File: src/rtl/hdlc_tx_sequencer.sv
// HDLC transmit sequencer: wraps a payload stream in 0x7E flags, an optional CRC-16/X.25 FCS, or an 0xFF abort.
// One registered byte per serializer slot (ser_ready with no strobe last cycle); data_ready is combinational.
module hdlc_tx_sequencer #(
    parameter bit IDLE_FLAGS = 1'b1,
    parameter bit FCS_EN     = 1'b1
) (
    input  logic       clk,
    input  logic       reset,
    input  logic       frame_valid,
    input  logic [7:0] data_in,
    input  logic       data_valid,
    input  logic       data_last,
    output logic       data_ready,
    input  logic       abort_req,
    input  logic       ser_ready,
    output logic [7:0] ser_data,
    output logic       ser_strobe,
    output logic       ser_stuff,
    output logic       tx_busy,
    output logic       tx_done,
    output logic       tx_aborted
);

    typedef enum logic [2:0] {
        S_IDLE,
        S_OPEN,
        S_DATA,
        S_FCS_LO,
        S_FCS_HI,
        S_CLOSE,
        S_ABORT
    } state_t;

    localparam logic [7:0]  FLAG_BYTE  = 8'h7E;
    localparam logic [7:0]  ABORT_BYTE = 8'hFF;
    localparam logic [15:0] FCS_INIT   = 16'hFFFF;

    state_t      state_q, state_d;
    logic [15:0] fcs_q, fcs_d;
    logic [7:0]  ser_data_q, ser_data_d;
    logic        ser_strobe_q, ser_strobe_d;
    logic        ser_stuff_q, ser_stuff_d;
    logic        tx_done_q, tx_done_d;
    logic        tx_aborted_q, tx_aborted_d;
    logic        slot;

    // Reflected CRC-16 (poly 0x8408), one byte consumed LSB first.
    function automatic logic [15:0] fcs_update(input logic [15:0] crc, input logic [7:0] b);
        logic [15:0] c;
        c = crc;
        for (int i = 0; i < 8; i++) begin
            if (c[0] ^ b[i]) begin
                c = (c >> 1) ^ 16'h8408;
            end else begin
                c = c >> 1;
            end
        end
        return c;
    endfunction

    // The strobe register doubles as the previous-strobe flag, so strobes can never be adjacent.
    assign slot       = ser_ready & ~ser_strobe_q;
    assign tx_busy    = (state_q != S_IDLE);
    assign data_ready = (state_q == S_DATA) & slot & data_valid & ~abort_req;

    always_comb begin
        state_d      = state_q;
        fcs_d        = fcs_q;
        ser_data_d   = ser_data_q;
        ser_stuff_d  = ser_stuff_q;
        ser_strobe_d = 1'b0;
        tx_done_d    = 1'b0;
        tx_aborted_d = 1'b0;

        case (state_q)
            S_IDLE: begin
                if (slot && (frame_valid || IDLE_FLAGS)) begin
                    ser_strobe_d = 1'b1;
                    ser_data_d   = FLAG_BYTE;
                    ser_stuff_d  = 1'b0;
                    if (frame_valid) begin
                        state_d = S_DATA;
                    end
                end
            end
            S_OPEN: begin
                if (abort_req) begin
                    state_d = S_ABORT;
                end else if (slot) begin
                    ser_strobe_d = 1'b1;
                    ser_data_d   = FLAG_BYTE;
                    ser_stuff_d  = 1'b0;
                    state_d      = S_DATA;
                end
            end
            S_DATA: begin
                if (abort_req) begin
                    state_d = S_ABORT;
                end else if (slot) begin
                    if (data_valid) begin
                        ser_strobe_d = 1'b1;
                        ser_data_d   = data_in;
                        ser_stuff_d  = 1'b1;
                        fcs_d        = fcs_update(fcs_q, data_in);
                        if (data_last) begin
                            state_d = FCS_EN ? S_FCS_LO : S_CLOSE;
                        end
                    end else begin
                        // Source ran dry mid-frame: the frame cannot be completed.
                        state_d = S_ABORT;
                    end
                end
            end
            S_FCS_LO: begin
                if (abort_req) begin
                    state_d = S_ABORT;
                end else if (slot) begin
                    ser_strobe_d = 1'b1;
                    ser_data_d   = ~fcs_q[7:0];
                    ser_stuff_d  = 1'b1;
                    state_d      = S_FCS_HI;
                end
            end
            S_FCS_HI: begin
                if (abort_req) begin
                    state_d = S_ABORT;
                end else if (slot) begin
                    ser_strobe_d = 1'b1;
                    ser_data_d   = ~fcs_q[15:8];
                    ser_stuff_d  = 1'b1;
                    state_d      = S_CLOSE;
                end
            end
            S_CLOSE: begin
                if (abort_req) begin
                    state_d = S_ABORT;
                end else if (slot) begin
                    ser_strobe_d = 1'b1;
                    ser_data_d   = FLAG_BYTE;
                    ser_stuff_d  = 1'b0;
                    tx_done_d    = 1'b1;
                    fcs_d        = FCS_INIT;
                    state_d      = S_IDLE;
                end
            end
            S_ABORT: begin
                if (slot) begin
                    ser_strobe_d = 1'b1;
                    ser_data_d   = ABORT_BYTE;
                    ser_stuff_d  = 1'b0;
                    tx_aborted_d = 1'b1;
                    fcs_d        = FCS_INIT;
                    state_d      = S_IDLE;
                end
            end
            default: begin
                state_d = S_IDLE;
            end
        endcase
    end

    always_ff @(posedge clk) begin
        if (!reset) begin
            state_q      <= S_IDLE;
            fcs_q        <= FCS_INIT;
            ser_data_q   <= FLAG_BYTE;
            ser_strobe_q <= 1'b0;
            ser_stuff_q  <= 1'b0;
            tx_done_q    <= 1'b0;
            tx_aborted_q <= 1'b0;
        end else begin
            state_q      <= state_d;
            fcs_q        <= fcs_d;
            ser_data_q   <= ser_data_d;
            ser_strobe_q <= ser_strobe_d;
            ser_stuff_q  <= ser_stuff_d;
            tx_done_q    <= tx_done_d;
            tx_aborted_q <= tx_aborted_d;
        end
    end

    assign ser_data   = ser_data_q;
    assign ser_strobe = ser_strobe_q;
    assign ser_stuff  = ser_stuff_q;
    assign tx_done    = tx_done_q;
    assign tx_aborted = tx_aborted_q;

endmodule
File: config.mk
export PLATFORM = asap7
export DESIGN_NAME = hdlc_tx_sequencer
export DESIGN_NICKNAME = d
export VERILOG_FILES = /design/src/rtl/hdlc_tx_sequencer.sv
export SDC_FILE = /design/constraint.sdc
export NUM_CORES = 1
export LEC_CHECK = 0
export ABC_CLOCK_PERIOD_IN_PS = 234
export BUFFER_PORTS_ARGS = -buffer_cell BUFx2_ASAP7_75t_R
export CAP_MARGIN = 20
export CORE_MARGIN = 1
export CORE_UTILIZATION = 39
export CORNER = BC
export DETAILED_ROUTE_END_ITERATION = 8
export SETUP_SLACK_MARGIN = 30.0
export SLEW_MARGIN = 15
export SYNTH_ARGS = -nofsm -noshare
export SYNTH_HDL_FRONTEND = slang
export SYNTH_SLANG_ARGS = --single-unit
File: constraint.sdc
# times in ps, capacitances in fF
create_clock -name clk -period 234 [get_ports clk]
set_input_delay 35.1 -clock clk [delete_from_list [all_inputs] [get_ports clk]]
set_output_delay 35.1 -clock clk [all_outputs]
set_load 2 [all_outputs]
File: asap7_excerpts/config.mk
# From asap7/config.mk (excerpt)
# The design's config.mk overrides what is set with ?=.
export DONT_USE_CELLS          = *x1p*_ASAP7* *xp*_ASAP7*
export DONT_USE_CELLS          += SDF* ICG*
export PLACE_DENSITY ?= 0.60
export MIN_ROUTING_LAYER       ?= M2
export MIN_CLK_ROUTING_LAYER   ?= M4
export MAX_ROUTING_LAYER       ?= M7
File: asap7_excerpts/tech.lef
# From asap7/lef/asap7_tech_1x_201209.lef (excerpt)
LAYER M2
  TYPE ROUTING ;
  DIRECTION HORIZONTAL ;
  WIDTH 0.018 ;
  PITCH 0.045 0.036 ;
END M2
LAYER M3
  TYPE ROUTING ;
  DIRECTION VERTICAL ;
  PITCH 0.036 ;
  WIDTH 0.018 ;
END M3
LAYER M4
  TYPE ROUTING ;
  DIRECTION HORIZONTAL ;
  PITCH 0.048 ;
  WIDTH 0.024 ;
END M4
LAYER M5
  TYPE ROUTING ;
  DIRECTION VERTICAL ;
  PITCH 0.048 ;
  WIDTH 0.024 ;
END M5
LAYER M6
  TYPE ROUTING ;
  DIRECTION HORIZONTAL ;
  PITCH 0.064 ;
  WIDTH 0.032 ;
END M6
LAYER M7
  TYPE ROUTING ;
  DIRECTION VERTICAL ;
  PITCH 0.064 ;
  WIDTH 0.032 ;
  TYPE ROUTING ;
  DIRECTION VERTICAL ;
END M7
# From asap7/lef/asap7sc7p5t_28_R_1x_220121a.lef (excerpt)
SITE asap7sc7p5t
  CLASS CORE ;
  SIZE 0.054 BY 0.270 ;
END asap7sc7p5t
File: asap7_excerpts/setRC.tcl
# From asap7/setRC.tcl (excerpt)
# Resistance in kohm and capacitance in fF, per um of wire. Final timing uses extracted values instead.
set_layer_rc -layer M2 -resistance 4.62311E-02 -capacitance 1.84542E-01
set_layer_rc -layer M3 -resistance 3.63251E-02 -capacitance 1.53955E-01
set_layer_rc -layer M4 -resistance 2.03083E-02 -capacitance 1.89434E-01
set_layer_rc -layer M5 -resistance 1.93005E-02 -capacitance 1.71593E-01
set_layer_rc -layer M6 -resistance 1.18619E-02 -capacitance 1.76146E-01
set_layer_rc -layer M7 -resistance 1.25311E-02 -capacitance 1.47030E-01
set_wire_rc -signal -resistance 3.23151E-02 -capacitance 1.73323E-01
set_wire_rc -clock -resistance 5.13971E-02 -capacitance 1.44549E-01
File: asap7_excerpts/cells.lib
/* Excerpt of the cell library that the flow read, with its values unchanged. Cells: for some kinds
   of gate, the type with the most total area after synthesis of the first run. Some cells of the
   worst setup path after layout of the first run are included. Delay tables are given for some arcs
   of that path, cut to the rows and columns near its slews and loads. The other tables are samples,
   cut to their first index points. Units and nominal conditions, the same in each file, are given
   once. Everything else is left out. */
/* asap7/lib/NLDM/asap7sc7p5t_AO_RVT_FF_nldm_211120.lib.gz */
library (asap7sc7p5t_AO_RVT_FF_nldm_211120) {
  delay_model : table_lookup;
  capacitive_load_unit (1,ff);
  leakage_power_unit : "1pW";
  time_unit : "1ps";
  voltage_unit : "1V";
  nom_temperature : 0;
  nom_voltage : 0.77;
  operating_conditions (PVT_0P77V_0C) {
    process : 1;
    temperature : 0;
    voltage : 0.77;
  }
  cell (AOI22x1_ASAP7_75t_R) {
    area : 0.1458;
    leakage_power () {
      value : 122.703;
    }
    pin (Y) {
      direction : output;
      function : "(!A1 * !B1) + (!A1 * !B2) + (!A2 * !B1) + (!A2 * !B2)";
    }
    pin (A1) {
      direction : input;
      capacitance : 1.19891;
    }
    pin (A2) {
      direction : input;
      capacitance : 1.33496;
    }
    pin (B1) {
      direction : input;
      capacitance : 1.10319;
    }
    pin (B2) {
      direction : input;
      capacitance : 1.24856;
    }
  }
}
/* asap7/lib/NLDM/asap7sc7p5t_INVBUF_RVT_FF_nldm_220122.lib.gz */
library (asap7sc7p5t_INVBUF_RVT_FF_nldm_211120) {
  lu_table_template (delay_template_7x7_x1) {
    variable_1 : input_net_transition;
    variable_2 : total_output_net_capacitance;
  }
  cell (BUFx3_ASAP7_75t_R) {
    area : 0.08748;
    pin (Y) {
      direction : output;
      function : "A";
      timing () {
        related_pin : "A";
        timing_sense : positive_unate;
        timing_type : combinational;
        cell_rise (delay_template_7x7_x1) {
          index_1 ("5, 10");
          index_2 ("1.44, 2.88");
          values ( \
            "11.5991, 13.2707", \
            "13.1278, 14.7776" \
          );
        }
      }
    }
    pin (A) {
      direction : input;
      capacitance : 0.693513;
    }
  }
}
/* asap7/lib/NLDM/asap7sc7p5t_SIMPLE_RVT_FF_nldm_211120.lib.gz */
library (asap7sc7p5t_SIMPLE_RVT_FF_nldm_250407) {
  lu_table_template (delay_template_7x7) {
    variable_1 : input_net_transition;
    variable_2 : total_output_net_capacitance;
  }
  cell (AND2x2_ASAP7_75t_R) {
    area : 0.08748;
    pin (Y) {
      direction : output;
      function : "(A * B)";
      timing () {
        related_pin : "A";
        timing_sense : positive_unate;
        timing_type : combinational;
        cell_rise (delay_template_7x7) {
          index_1 ("10, 20, 40");
          index_2 ("1.44, 2.88");
          values ( \
            "15.6383, 18.1461", \
            "17.3846, 19.9057", \
            "19.8962, 22.4671" \
          );
        }
      }
    }
    pin (A) {
      direction : input;
      capacitance : 0.565527;
    }
    pin (B) {
      direction : input;
      capacitance : 0.577011;
    }
  }
  cell (AND4x1_ASAP7_75t_R) {
    area : 0.10206;
    pin (Y) {
      direction : output;
      function : "(A * B * C * D)";
      timing () {
        related_pin : "B";
        timing_sense : positive_unate;
        timing_type : combinational;
        cell_rise (delay_template_7x7) {
          index_1 ("5, 10, 20");
          index_2 ("2.88, 5.76, 11.52");
          values ( \
            "28.0631, 36.4554, 51.9949", \
            "28.9659, 37.358, 52.9047", \
            "30.9288, 39.3194, 54.8652" \
          );
        }
      }
    }
    pin (A) {
      direction : input;
      capacitance : 0.65759;
    }
    pin (B) {
      direction : input;
      capacitance : 0.613859;
    }
    pin (C) {
      direction : input;
      capacitance : 0.612111;
    }
    pin (D) {
      direction : input;
      capacitance : 0.630056;
    }
  }
  cell (NOR2x1_ASAP7_75t_R) {
    area : 0.08748;
    pin (Y) {
      direction : output;
      function : "(!A * !B)";
      timing () {
        related_pin : "A";
        timing_sense : negative_unate;
        timing_type : combinational;
        cell_rise (delay_template_7x7) {
          index_1 ("10, 20, 40");
          index_2 ("0.72, 1.44, 2.88, 5.76");
          values ( \
            "8.09743, 10.0696, 13.8263, 21.2394", \
            "9.68593, 12.0373, 16.2116, 23.694", \
            "11.8207, 14.7139, 19.708, 28.227" \
          );
        }
      }
    }
    pin (A) {
      direction : input;
      capacitance : 1.08944;
    }
    pin (B) {
      direction : input;
      capacitance : 1.10419;
    }
  }
  cell (XNOR2x2_ASAP7_75t_R) {
    area : 0.16038;
    cell_leakage_power : 154.365;
    leakage_power () {
      value : 154.365;
    }
    pin (Y) {
      direction : output;
      function : "(A * B) + (!A * !B)";
    }
    pin (A) {
      direction : input;
      capacitance : 1.08224;
    }
    pin (B) {
      direction : input;
      capacitance : 1.01434;
    }
  }
}
/* asap7/lib/NLDM/asap7sc7p5t_SEQ_RVT_FF_nldm_220123.lib */
library (asap7sc7p5t_SEQ_RVT_FF_nldm_220123) {
  lu_table_template (delay_template_7x7) {
    variable_1 : input_net_transition;
    variable_2 : total_output_net_capacitance;
  }
  power_lut_template (passive_power_template_7x1) {
    variable_1 : input_transition_time;
  }
  cell (DFFHQNx1_ASAP7_75t_R) {
    area : 0.2916;
    leakage_power () {
      value : 150.698;
    }
    pin (QN) {
      direction : output;
      function : "IQN";
    }
    pin (CLK) {
      direction : input;
      capacitance : 0.52201;
      internal_power () {
        when : "(!D * !QN)";
        fall_power (passive_power_template_7x1) {
          index_1 ("5, 10");
          values ( \
            "0.729938, 0.724046" \
          );
        }
      }
    }
    pin (D) {
      direction : input;
      capacitance : 0.62135;
    }
    ff (IQN,IQNN) {
      clocked_on : "CLK";
      next_state : "!D";
    }
  }
  cell (DFFHQNx2_ASAP7_75t_R) {
    area : 0.30618;
    pin (QN) {
      direction : output;
      function : "IQN";
      timing () {
        related_pin : "CLK";
        timing_sense : non_unate;
        timing_type : rising_edge;
        cell_fall (delay_template_7x7) {
          index_1 ("20, 40");
          index_2 ("2.88, 5.76, 11.52");
          values ( \
            "48.2708, 54.794, 64.5851", \
            "52.2227, 58.7419, 68.5314" \
          );
        }
      }
    }
    pin (CLK) {
      direction : input;
      capacitance : 0.521959;
    }
    pin (D) {
      direction : input;
      capacitance : 0.621553;
    }
    ff (IQN,IQNN) {
      clocked_on : "CLK";
      next_state : "!D";
    }
  }
}
# Use of the excerpt's cells after synthesis of the first run
[synth_cells_by_type] lib_cell="DFFHQNx1" n=31 total_area_um2=9.040
[synth_cells_by_type] lib_cell="AOI22x1" n=20 total_area_um2=2.916
[synth_cells_by_type] lib_cell="XNOR2x2" n=18 total_area_um2=2.887
[synth_cells_by_type] lib_cell="AND2x2" n=21 total_area_um2=1.837
[synth_cells_by_type] lib_cell="AND4x1" n=4 total_area_um2=0.408
[synth_cells_by_type] lib_cell="NOR2x1" n=4 total_area_um2=0.350
[synth_cells_by_type] lib_cell="BUFx3" n=3 total_area_um2=0.262
[synth_cells_by_type] lib_cell="other types (21)" n=117 total_area_um2=11.227
[synth_cells_by_type] lib_cell="total" n=218 total_area_um2=28.927

# Slew, load and delay along the final worst setup path of the first run
# Loads are pin plus wire capacitance. Wire resistance can move a delay away from a plain table lookup.
[layout_launch] path_kind="register to output" launch_clk_at_ps=38.2
[layout_path_arcs] lib_cell="DFFHQNx2" pins="CLK to QN" edges="rise to fall" input_wire_delay_ps=0.0 input_transition_ps=24.5 load_cap_fF=3.79 arc_delay_ps=51.1 t_out_ps=89.4
[layout_path_arcs] lib_cell="NOR2x1" pins="A to Y" edges="fall to rise" input_wire_delay_ps=0.2 input_transition_ps=23.9 load_cap_fF=1.89 arc_delay_ps=13.9 t_out_ps=103.5
[layout_path_arcs] lib_cell="AND4x1" pins="B to Y" edges="rise to rise" input_wire_delay_ps=0.1 input_transition_ps=19.4 load_cap_fF=2.98 arc_delay_ps=31.0 t_out_ps=134.5
[layout_path_arcs] lib_cell="AND2x2" pins="A to Y" edges="rise to rise" input_wire_delay_ps=0.4 input_transition_ps=24.2 load_cap_fF=0.73 arc_delay_ps=16.6 t_out_ps=151.5
[layout_path_arcs] lib_cell="BUFx3" pins="A to Y" edges="rise to rise" input_wire_delay_ps=0.1 input_transition_ps=6.6 load_cap_fF=2.14 arc_delay_ps=12.8 t_out_ps=164.4
[layout_path_end] arrival_ps=164.6 required_time_ps=198.9 path_slack_ps=34.3

==> results of run 1 <==
## worst register-to-register path: stages, from the launching register on
cell and delay, ps:
DFFHQNx1 47, BUFx6f 18, BUFx3 17, AO22x2 20
OA31x2 27, OA211x2 45, AOI22x1 14
## layer usage
metal  global-route usage (%)  vias up
M4                       1.92       22
M5                       2.30        0
M3                       11.2       90
M6                          0        0
M7                          0        -
M2                       14.3     1100
M1                          -      834
## worst min path at each step
stage               cells past startpoint   startpoint          end
finish                                  4    data_last   state_q[1]
detailed placement                      1  ser_data[3]  ser_data[3]
global route                            4    data_last   state_q[1]
CTS                                     4    data_last   state_q[1]
global placement                        1  ser_data[3]  ser_data[3]
floorplan                               1  ser_data[1]  ser_data[1]
## Yosys cell counts
cell type  instances
AND2x2            21
AND3x1            18
AND4x1             4
AO21x1            16
AO22x1             2
AO31x2             1
AO32x1             2
AOI21x1            4
AOI221x1           1
AOI22x1           20
BUFx2              9
BUFx3              3
BUFx6f             3
DFFHQNx1          31
INVx1             20
INVx2              1
INVx3              1
INVx5              1
NAND2x1            6
NOR2x1             4
OA211x2            8
OA21x2             3
OA31x2             2
OAI21x1            8
OR3x1              1
OR4x1              3
XNOR2x2           18
XOR2x2             7
## sequential cells by signal (all words and copies together), names as in the netlist
signal / flops
ser_strobe: 1
fcs_q: 16
tx_aborted: 1
state_q: 3
tx_done: 1
ser_data: 8
ser_stuff: 1
## layout make-up
class	count	area share, %
clock inverter	1	0.213
tap	62	5.29
multi-input combinational	149	51.3
clock buffer	7	2.09
sequential	31	26.5
timing repair buffer	48	11.2
inverter	23	3.33
## cell families (layout without fill, tap and decap cells)
logic type | Yosys count | in the layout
buf+inv | 38 | 79
flops | 31 | 31
compound gates | 67 | 67
xor+xnor | 25 | 25
simple gates | 57 | 57
## power groups by stage
| stage | logic, W | clock network, W | registers [W] |
|---|---|---|---|
| 2_1_floorplan | 0.000454 | 0 | 0.000297 |
| 5_1_grt | 0.000594 | 0.000152 | 0.000303 |
| 6_report | 0.000569 | 0.000145 | 0.000300 |
| 3_3_place_gp | 0.000489 | 0 | 0.000320 |
| 4_1_cts | 0.000514 | 0.000147 | 0.000306 |
| 3_5_place_dp | 0.000489 | 0 | 0.000321 |
## metrics by stage
| stage | setup slack, ps | cells | instance area [sq um] | utilization (%) |
|---|---|---|---|---|
| finish | 34.3 | 321 | 34.2 | 47.6 |
| global route | 29.3 | 321 | 34.2 | 47.6 |
| CTS | 21.5 | 309 | 33.0 | 45.9 |
| detailed placement | 23.4 | 298 | 31.9 | 44.3 |
| global placement | 27.0 | 298 | 31.9 | 44.3 |
| floorplan | 53.2 | 218 | 28.9 | - |
## repair_timing
item,CTS,global route
setup buffers,3,11
gates cloned,0,1
gates resized for setup,5,6
setup endpoints to repair,14,9
hold endpoints to repair,0,0
pin swaps,0,5
==> metrics.csv, run 1 <==
metric,value,unit
synth_fa_ha_area_share,0,%
fin_nets,273,
worstPathBufferInverterCount,1,
grt_pass1_vias,1819,
fp.coreArea,71.9,sq um
multi_input_area,17.6,sq um
power.share.sequential,29.6,%
crit_type,register to output port,
ctsHoldBuffers,0,
ys_seq_elements,31,
nFillCells,383,
grt_use_total,6.10,%
firstDrtPassIters,3,
overflow,0,
cts-root-buf,BUFx2,
numCtsBuffers,5,
cts_sinks,31,
peakVddDrop,5350,uV
ff2ff_path_depth,6,
place_hpwl,399,microns
ant_nets,0,
regArea,9.07,sq um
routedWlPerCell,1.70,microns
wl,546,microns
fin_skew,3.72,ps
slowest_stage,DFFHQNx2,
max-cap-violations,0,
drive_gt1_share,47.5,%
path_delay_family,simple AND/OR/NAND/NOR gates,
place_congestion,0.539,
crit_fanout,4,
path_clk_slew,25,ps
fmax,5010,MHz
htreeDepth,2,
synth-simple-area-share,17.6,%
syn_area,28.9,sq um
postSynthCellCount,218,
slew_headroom,72.2,%
synth_area_leaders,"DFFHQNx1, AOI22x1, XNOR2x2",
drc_errors,0,
start_util,40.3,%
synth_seq_area_share,31.3,%
synth_top_area_share,31.3,%
power_switching,0.000390,W
io_buffers,28,
hold_viol,0,
crit_chain,"NOR2x1, AND4x1, AND2x2, BUFx3",
timing.rr.start,state_q[0],
clock_power_share,14.3,%
status,finished clean,
crit_path_start,state_q[1],
grt_pass1_wl,865,microns
grt_max_degree,27,
io_pins,29,
cts_tree,done,
num_vias,2046,
synth_top_area_cell,DFFHQNx1,
final_cell_mix,"BUFx2, DFFHQNx1, INVx1, AND2x2, AOI22x1",
critPathMaxStageDelay,51,ps
setup_viol,0,
worstSetupEndpointType,output port,
wl_m4,44,microns
required,199,ps
combPwrFrac,56.1,%
wl_m2,231,microns
core.rowCount,31,
synth_comb_area_leader,compound AO/OA/AOI/OAI gates,
finalPower,0.00101,W
hold_ws,25.8,ps
die_area,113,sq um
n_antenna_cell,0,
critPathCapture,data_ready,
start_kind,register,
yosysUniqueCellTypes,28,
hp-class,input port to register,
r2r_slack,36,ps
period_share,85.3,%
fp.dieW,10.6,microns
final_common_cell,BUFx2,
grt_setup_unrepaired,yes,
synth_xor_area_share,13.9,%
fin_setup_tns,0,ps
synth-compound-area-share,28.8,%
swShare,38.5,%
p_leak,23.7,nW
worst_slew_pin_slew,88.9,ps
r2r_end,ser_data[3],
intPower,0.000624,W
synth_nets,233,
drtIter0Drc,38,
area_growth,18.2,%
vias_per_cell,6.37,
die_y,10.6,microns
drv_slew,0,
avgSynthCellArea,0.133,sq um
crit_arrival,165,ps
clock_path_buffers,2,
cp_num_cells,4,
powerDensity,29700,mW/mm^2
clk_latency,38,ps
ys_warn_count,1,
period_needed,200,ps
dr.max_layer_used,M5,
m3WireLength,253,microns
Power figures use the tool's default switching activity.
==> run 2, diff against run 1 <==
--- a/config.mk
+++ b/config.mk
@@ -5,7 +5,7 @@
 export SDC_FILE = /design/constraint.sdc
 export NUM_CORES = 1
 export LEC_CHECK = 0
-export ABC_CLOCK_PERIOD_IN_PS = 234
+export ABC_CLOCK_PERIOD_IN_PS = 209
 export BUFFER_PORTS_ARGS = -buffer_cell BUFx2_ASAP7_75t_R
 export CAP_MARGIN = 20
 export CORE_MARGIN = 1
==> constraint.sdc (replaced) <==
# times in ps, capacitances in fF
create_clock -name clk -period 209 [get_ports clk]
set_input_delay 31.35 -clock clk [delete_from_list [all_inputs] [get_ports clk]]
set_output_delay 31.35 -clock clk [all_outputs]
set_load 2 [all_outputs]
==> run 2 against run 1 <==
Compared with the run above: critical path depth grew 1; register-to-register slack lost 12 ps; non-clock buffer count grew 7.
==> metrics.csv, run 2 (synthesized netlist as in run 1, its figures left out) <==
metric,value,unit,change
status,finished clean,,
fmax,5250,MHz,
drive_gt1_share,50.9,%,+3.4 points
clock_path_buffers,2,,unchanged
cts_sinks,31,,unchanged
crit_type,register to output port,,
hold_start,reset,,
start_util,40.3,%,unchanged
required,178,ps,-21 ps
fin_skew,3.14,ps,-0.573 ps
ctsHoldBuffers,0,,unchanged
ant_nets,0,,unchanged
place_congestion,0.561,,+4.0%
fin_setup_tns,0,ps,unchanged
grt_pass1_vias,1909,,+4.9%
final_common_cell,BUFx2,,
peakVddDrop,6200,uV,+16%
drtIter0Drc,64,,+68%
die_y,10.6,microns,unchanged
fin_util,49.8,%,+2.2 points
hold_viol,0,,unchanged
n_antenna_cell,0,,unchanged
crit_path_start,state_q[1],,
stdcell_area,35.8,sq um,+4.6%
grt_max_degree,18,,-33%
area_growth,23.7,%,
grt_setup_unrepaired,yes,,
worst_slew_pin_slew,71.9,ps,-17.0 ps
firstDrtPassIters,2,,-1
vias_per_cell,6.52,,+2.3%
setup_viol,0,,unchanged
hp-class,input port to register,,
routedWlPerCell,1.79,microns,+5.4%
largest_reg_flops,16,,unchanged
cts-root-buf,BUFx2,,
cts_tree,done,,
crit_fanout,2,,-2
pre_cts_ws,20.9,ps,-2.42 ps
die_area,113,sq um,unchanged
clk_latency,38,ps,about the same
hold_ws,20.2,ps,-5.63 ps
htreeDepth,2,,unchanged
wl,590,microns,+8.1%
path_clk_slew,23,ps,about the same
grt_use_total,6.43,%,+0.33 points
crit_arrival,159,ps,-5 ps
core.rowCount,31,,unchanged
period_needed,190,ps,
fp.coreArea,71.9,sq um,unchanged
period_share,91.1,%,
io_buffers,28,,unchanged
worstSetupEndpointType,output port,,
fin_nets,281,,+2.9%
powerDensity,33500,mW/mm^2,+13%
timing.rr.start,state_q[0],,
p_leak,25.7,nW,+8.2%
final_cell_mix,"BUFx2, DFFHQNx1, AOI22x1, BUFx3, INVx1",,
fp.dieW,10.6,microns,unchanged
slew_headroom,77.5,%,+5.3 points
largest-register,fcs_q,,
grt_pass1_wl,918,microns,+6.1%
start_kind,register,,
max-cap-violations,0,,unchanged
finalWorstSetupSlack,18.5,ps,-15.8 ps
overflow,0,,unchanged
drv_slew,0,,unchanged
io_pins,29,,unchanged
drc_errors,0,,unchanged
num_vias,2145,,+4.8%
numCtsBuffers,5,,unchanged
place_hpwl,418,microns,+4.7%
place_area,32.6,sq um,+2.3%
==> run 2: stage by stage <==
stage | power, W | cells
global route | 0.00124 | 329
CTS | 0.00112 | 319
detailed placement | 0.000942 | 305
finish | 0.00120 | 329
global placement | 0.000942 | 305
floorplan | 0.000850 | 218
==> run 2: repair_timing <==
action	4_1_cts	5_1_grt
pin swaps	4	8
resized for setup	6	21
setup buffers	5	10
setup endpoints to repair	15	29
cloned	1	0
==> run 2: final timing paths <==
kind                      end  slack, ps  depth (start not counted)
setup / recovery   data_ready         19                          5
hold / removal       fcs_q[6]         20                          2
setup reg to reg   state_q[2]         24                          7
hold reg to reg   ser_data[3]         36                          1
==> run 2: layer usage <==
metal | vias up | track usage [%] | wire [microns]
M1 | 853 | - | -
M2 | 1161 | 15.6 | 250
M3 | 110 | 11.7 | 274
M4 | 21 | 2.21 | 49
M5 | 0 | 1.89 | 15
M6 | 0 | 0 | 0
M7 | - | 0 | 0
==> run 2: worst max-delay path, cell delays in order, from the launching register on <==
cell      delay (ps)
DFFHQNx1          41
BUFx3             18
NOR2x2             8
AND4x1            26
AND2x2            17
BUFx3             13
==> run 2: layout make-up <==
cell class | instances | area (sq um)
Sequential cell | 31 | 9.07
Clock buffer | 8 | 0.744
Multi-Input combinational cell | 150 | 18.1
Tap cell | 62 | 1.81
Timing Repair Buffer | 55 | 4.90
Fill cell | 384 | 36.1
Inverter | 23 | 1.15
==> run 2: report_power, final <==
part	switching, W	leakage [nW]	internal, W	total, W
registers	0.0000326	4.30	0.000298	0.000331
logic	0.000345	20.8	0.000368	0.000712
clock network	0.0000776	0.533	0.0000764	0.000154
total	0.000455	25.7	0.000742	0.00120
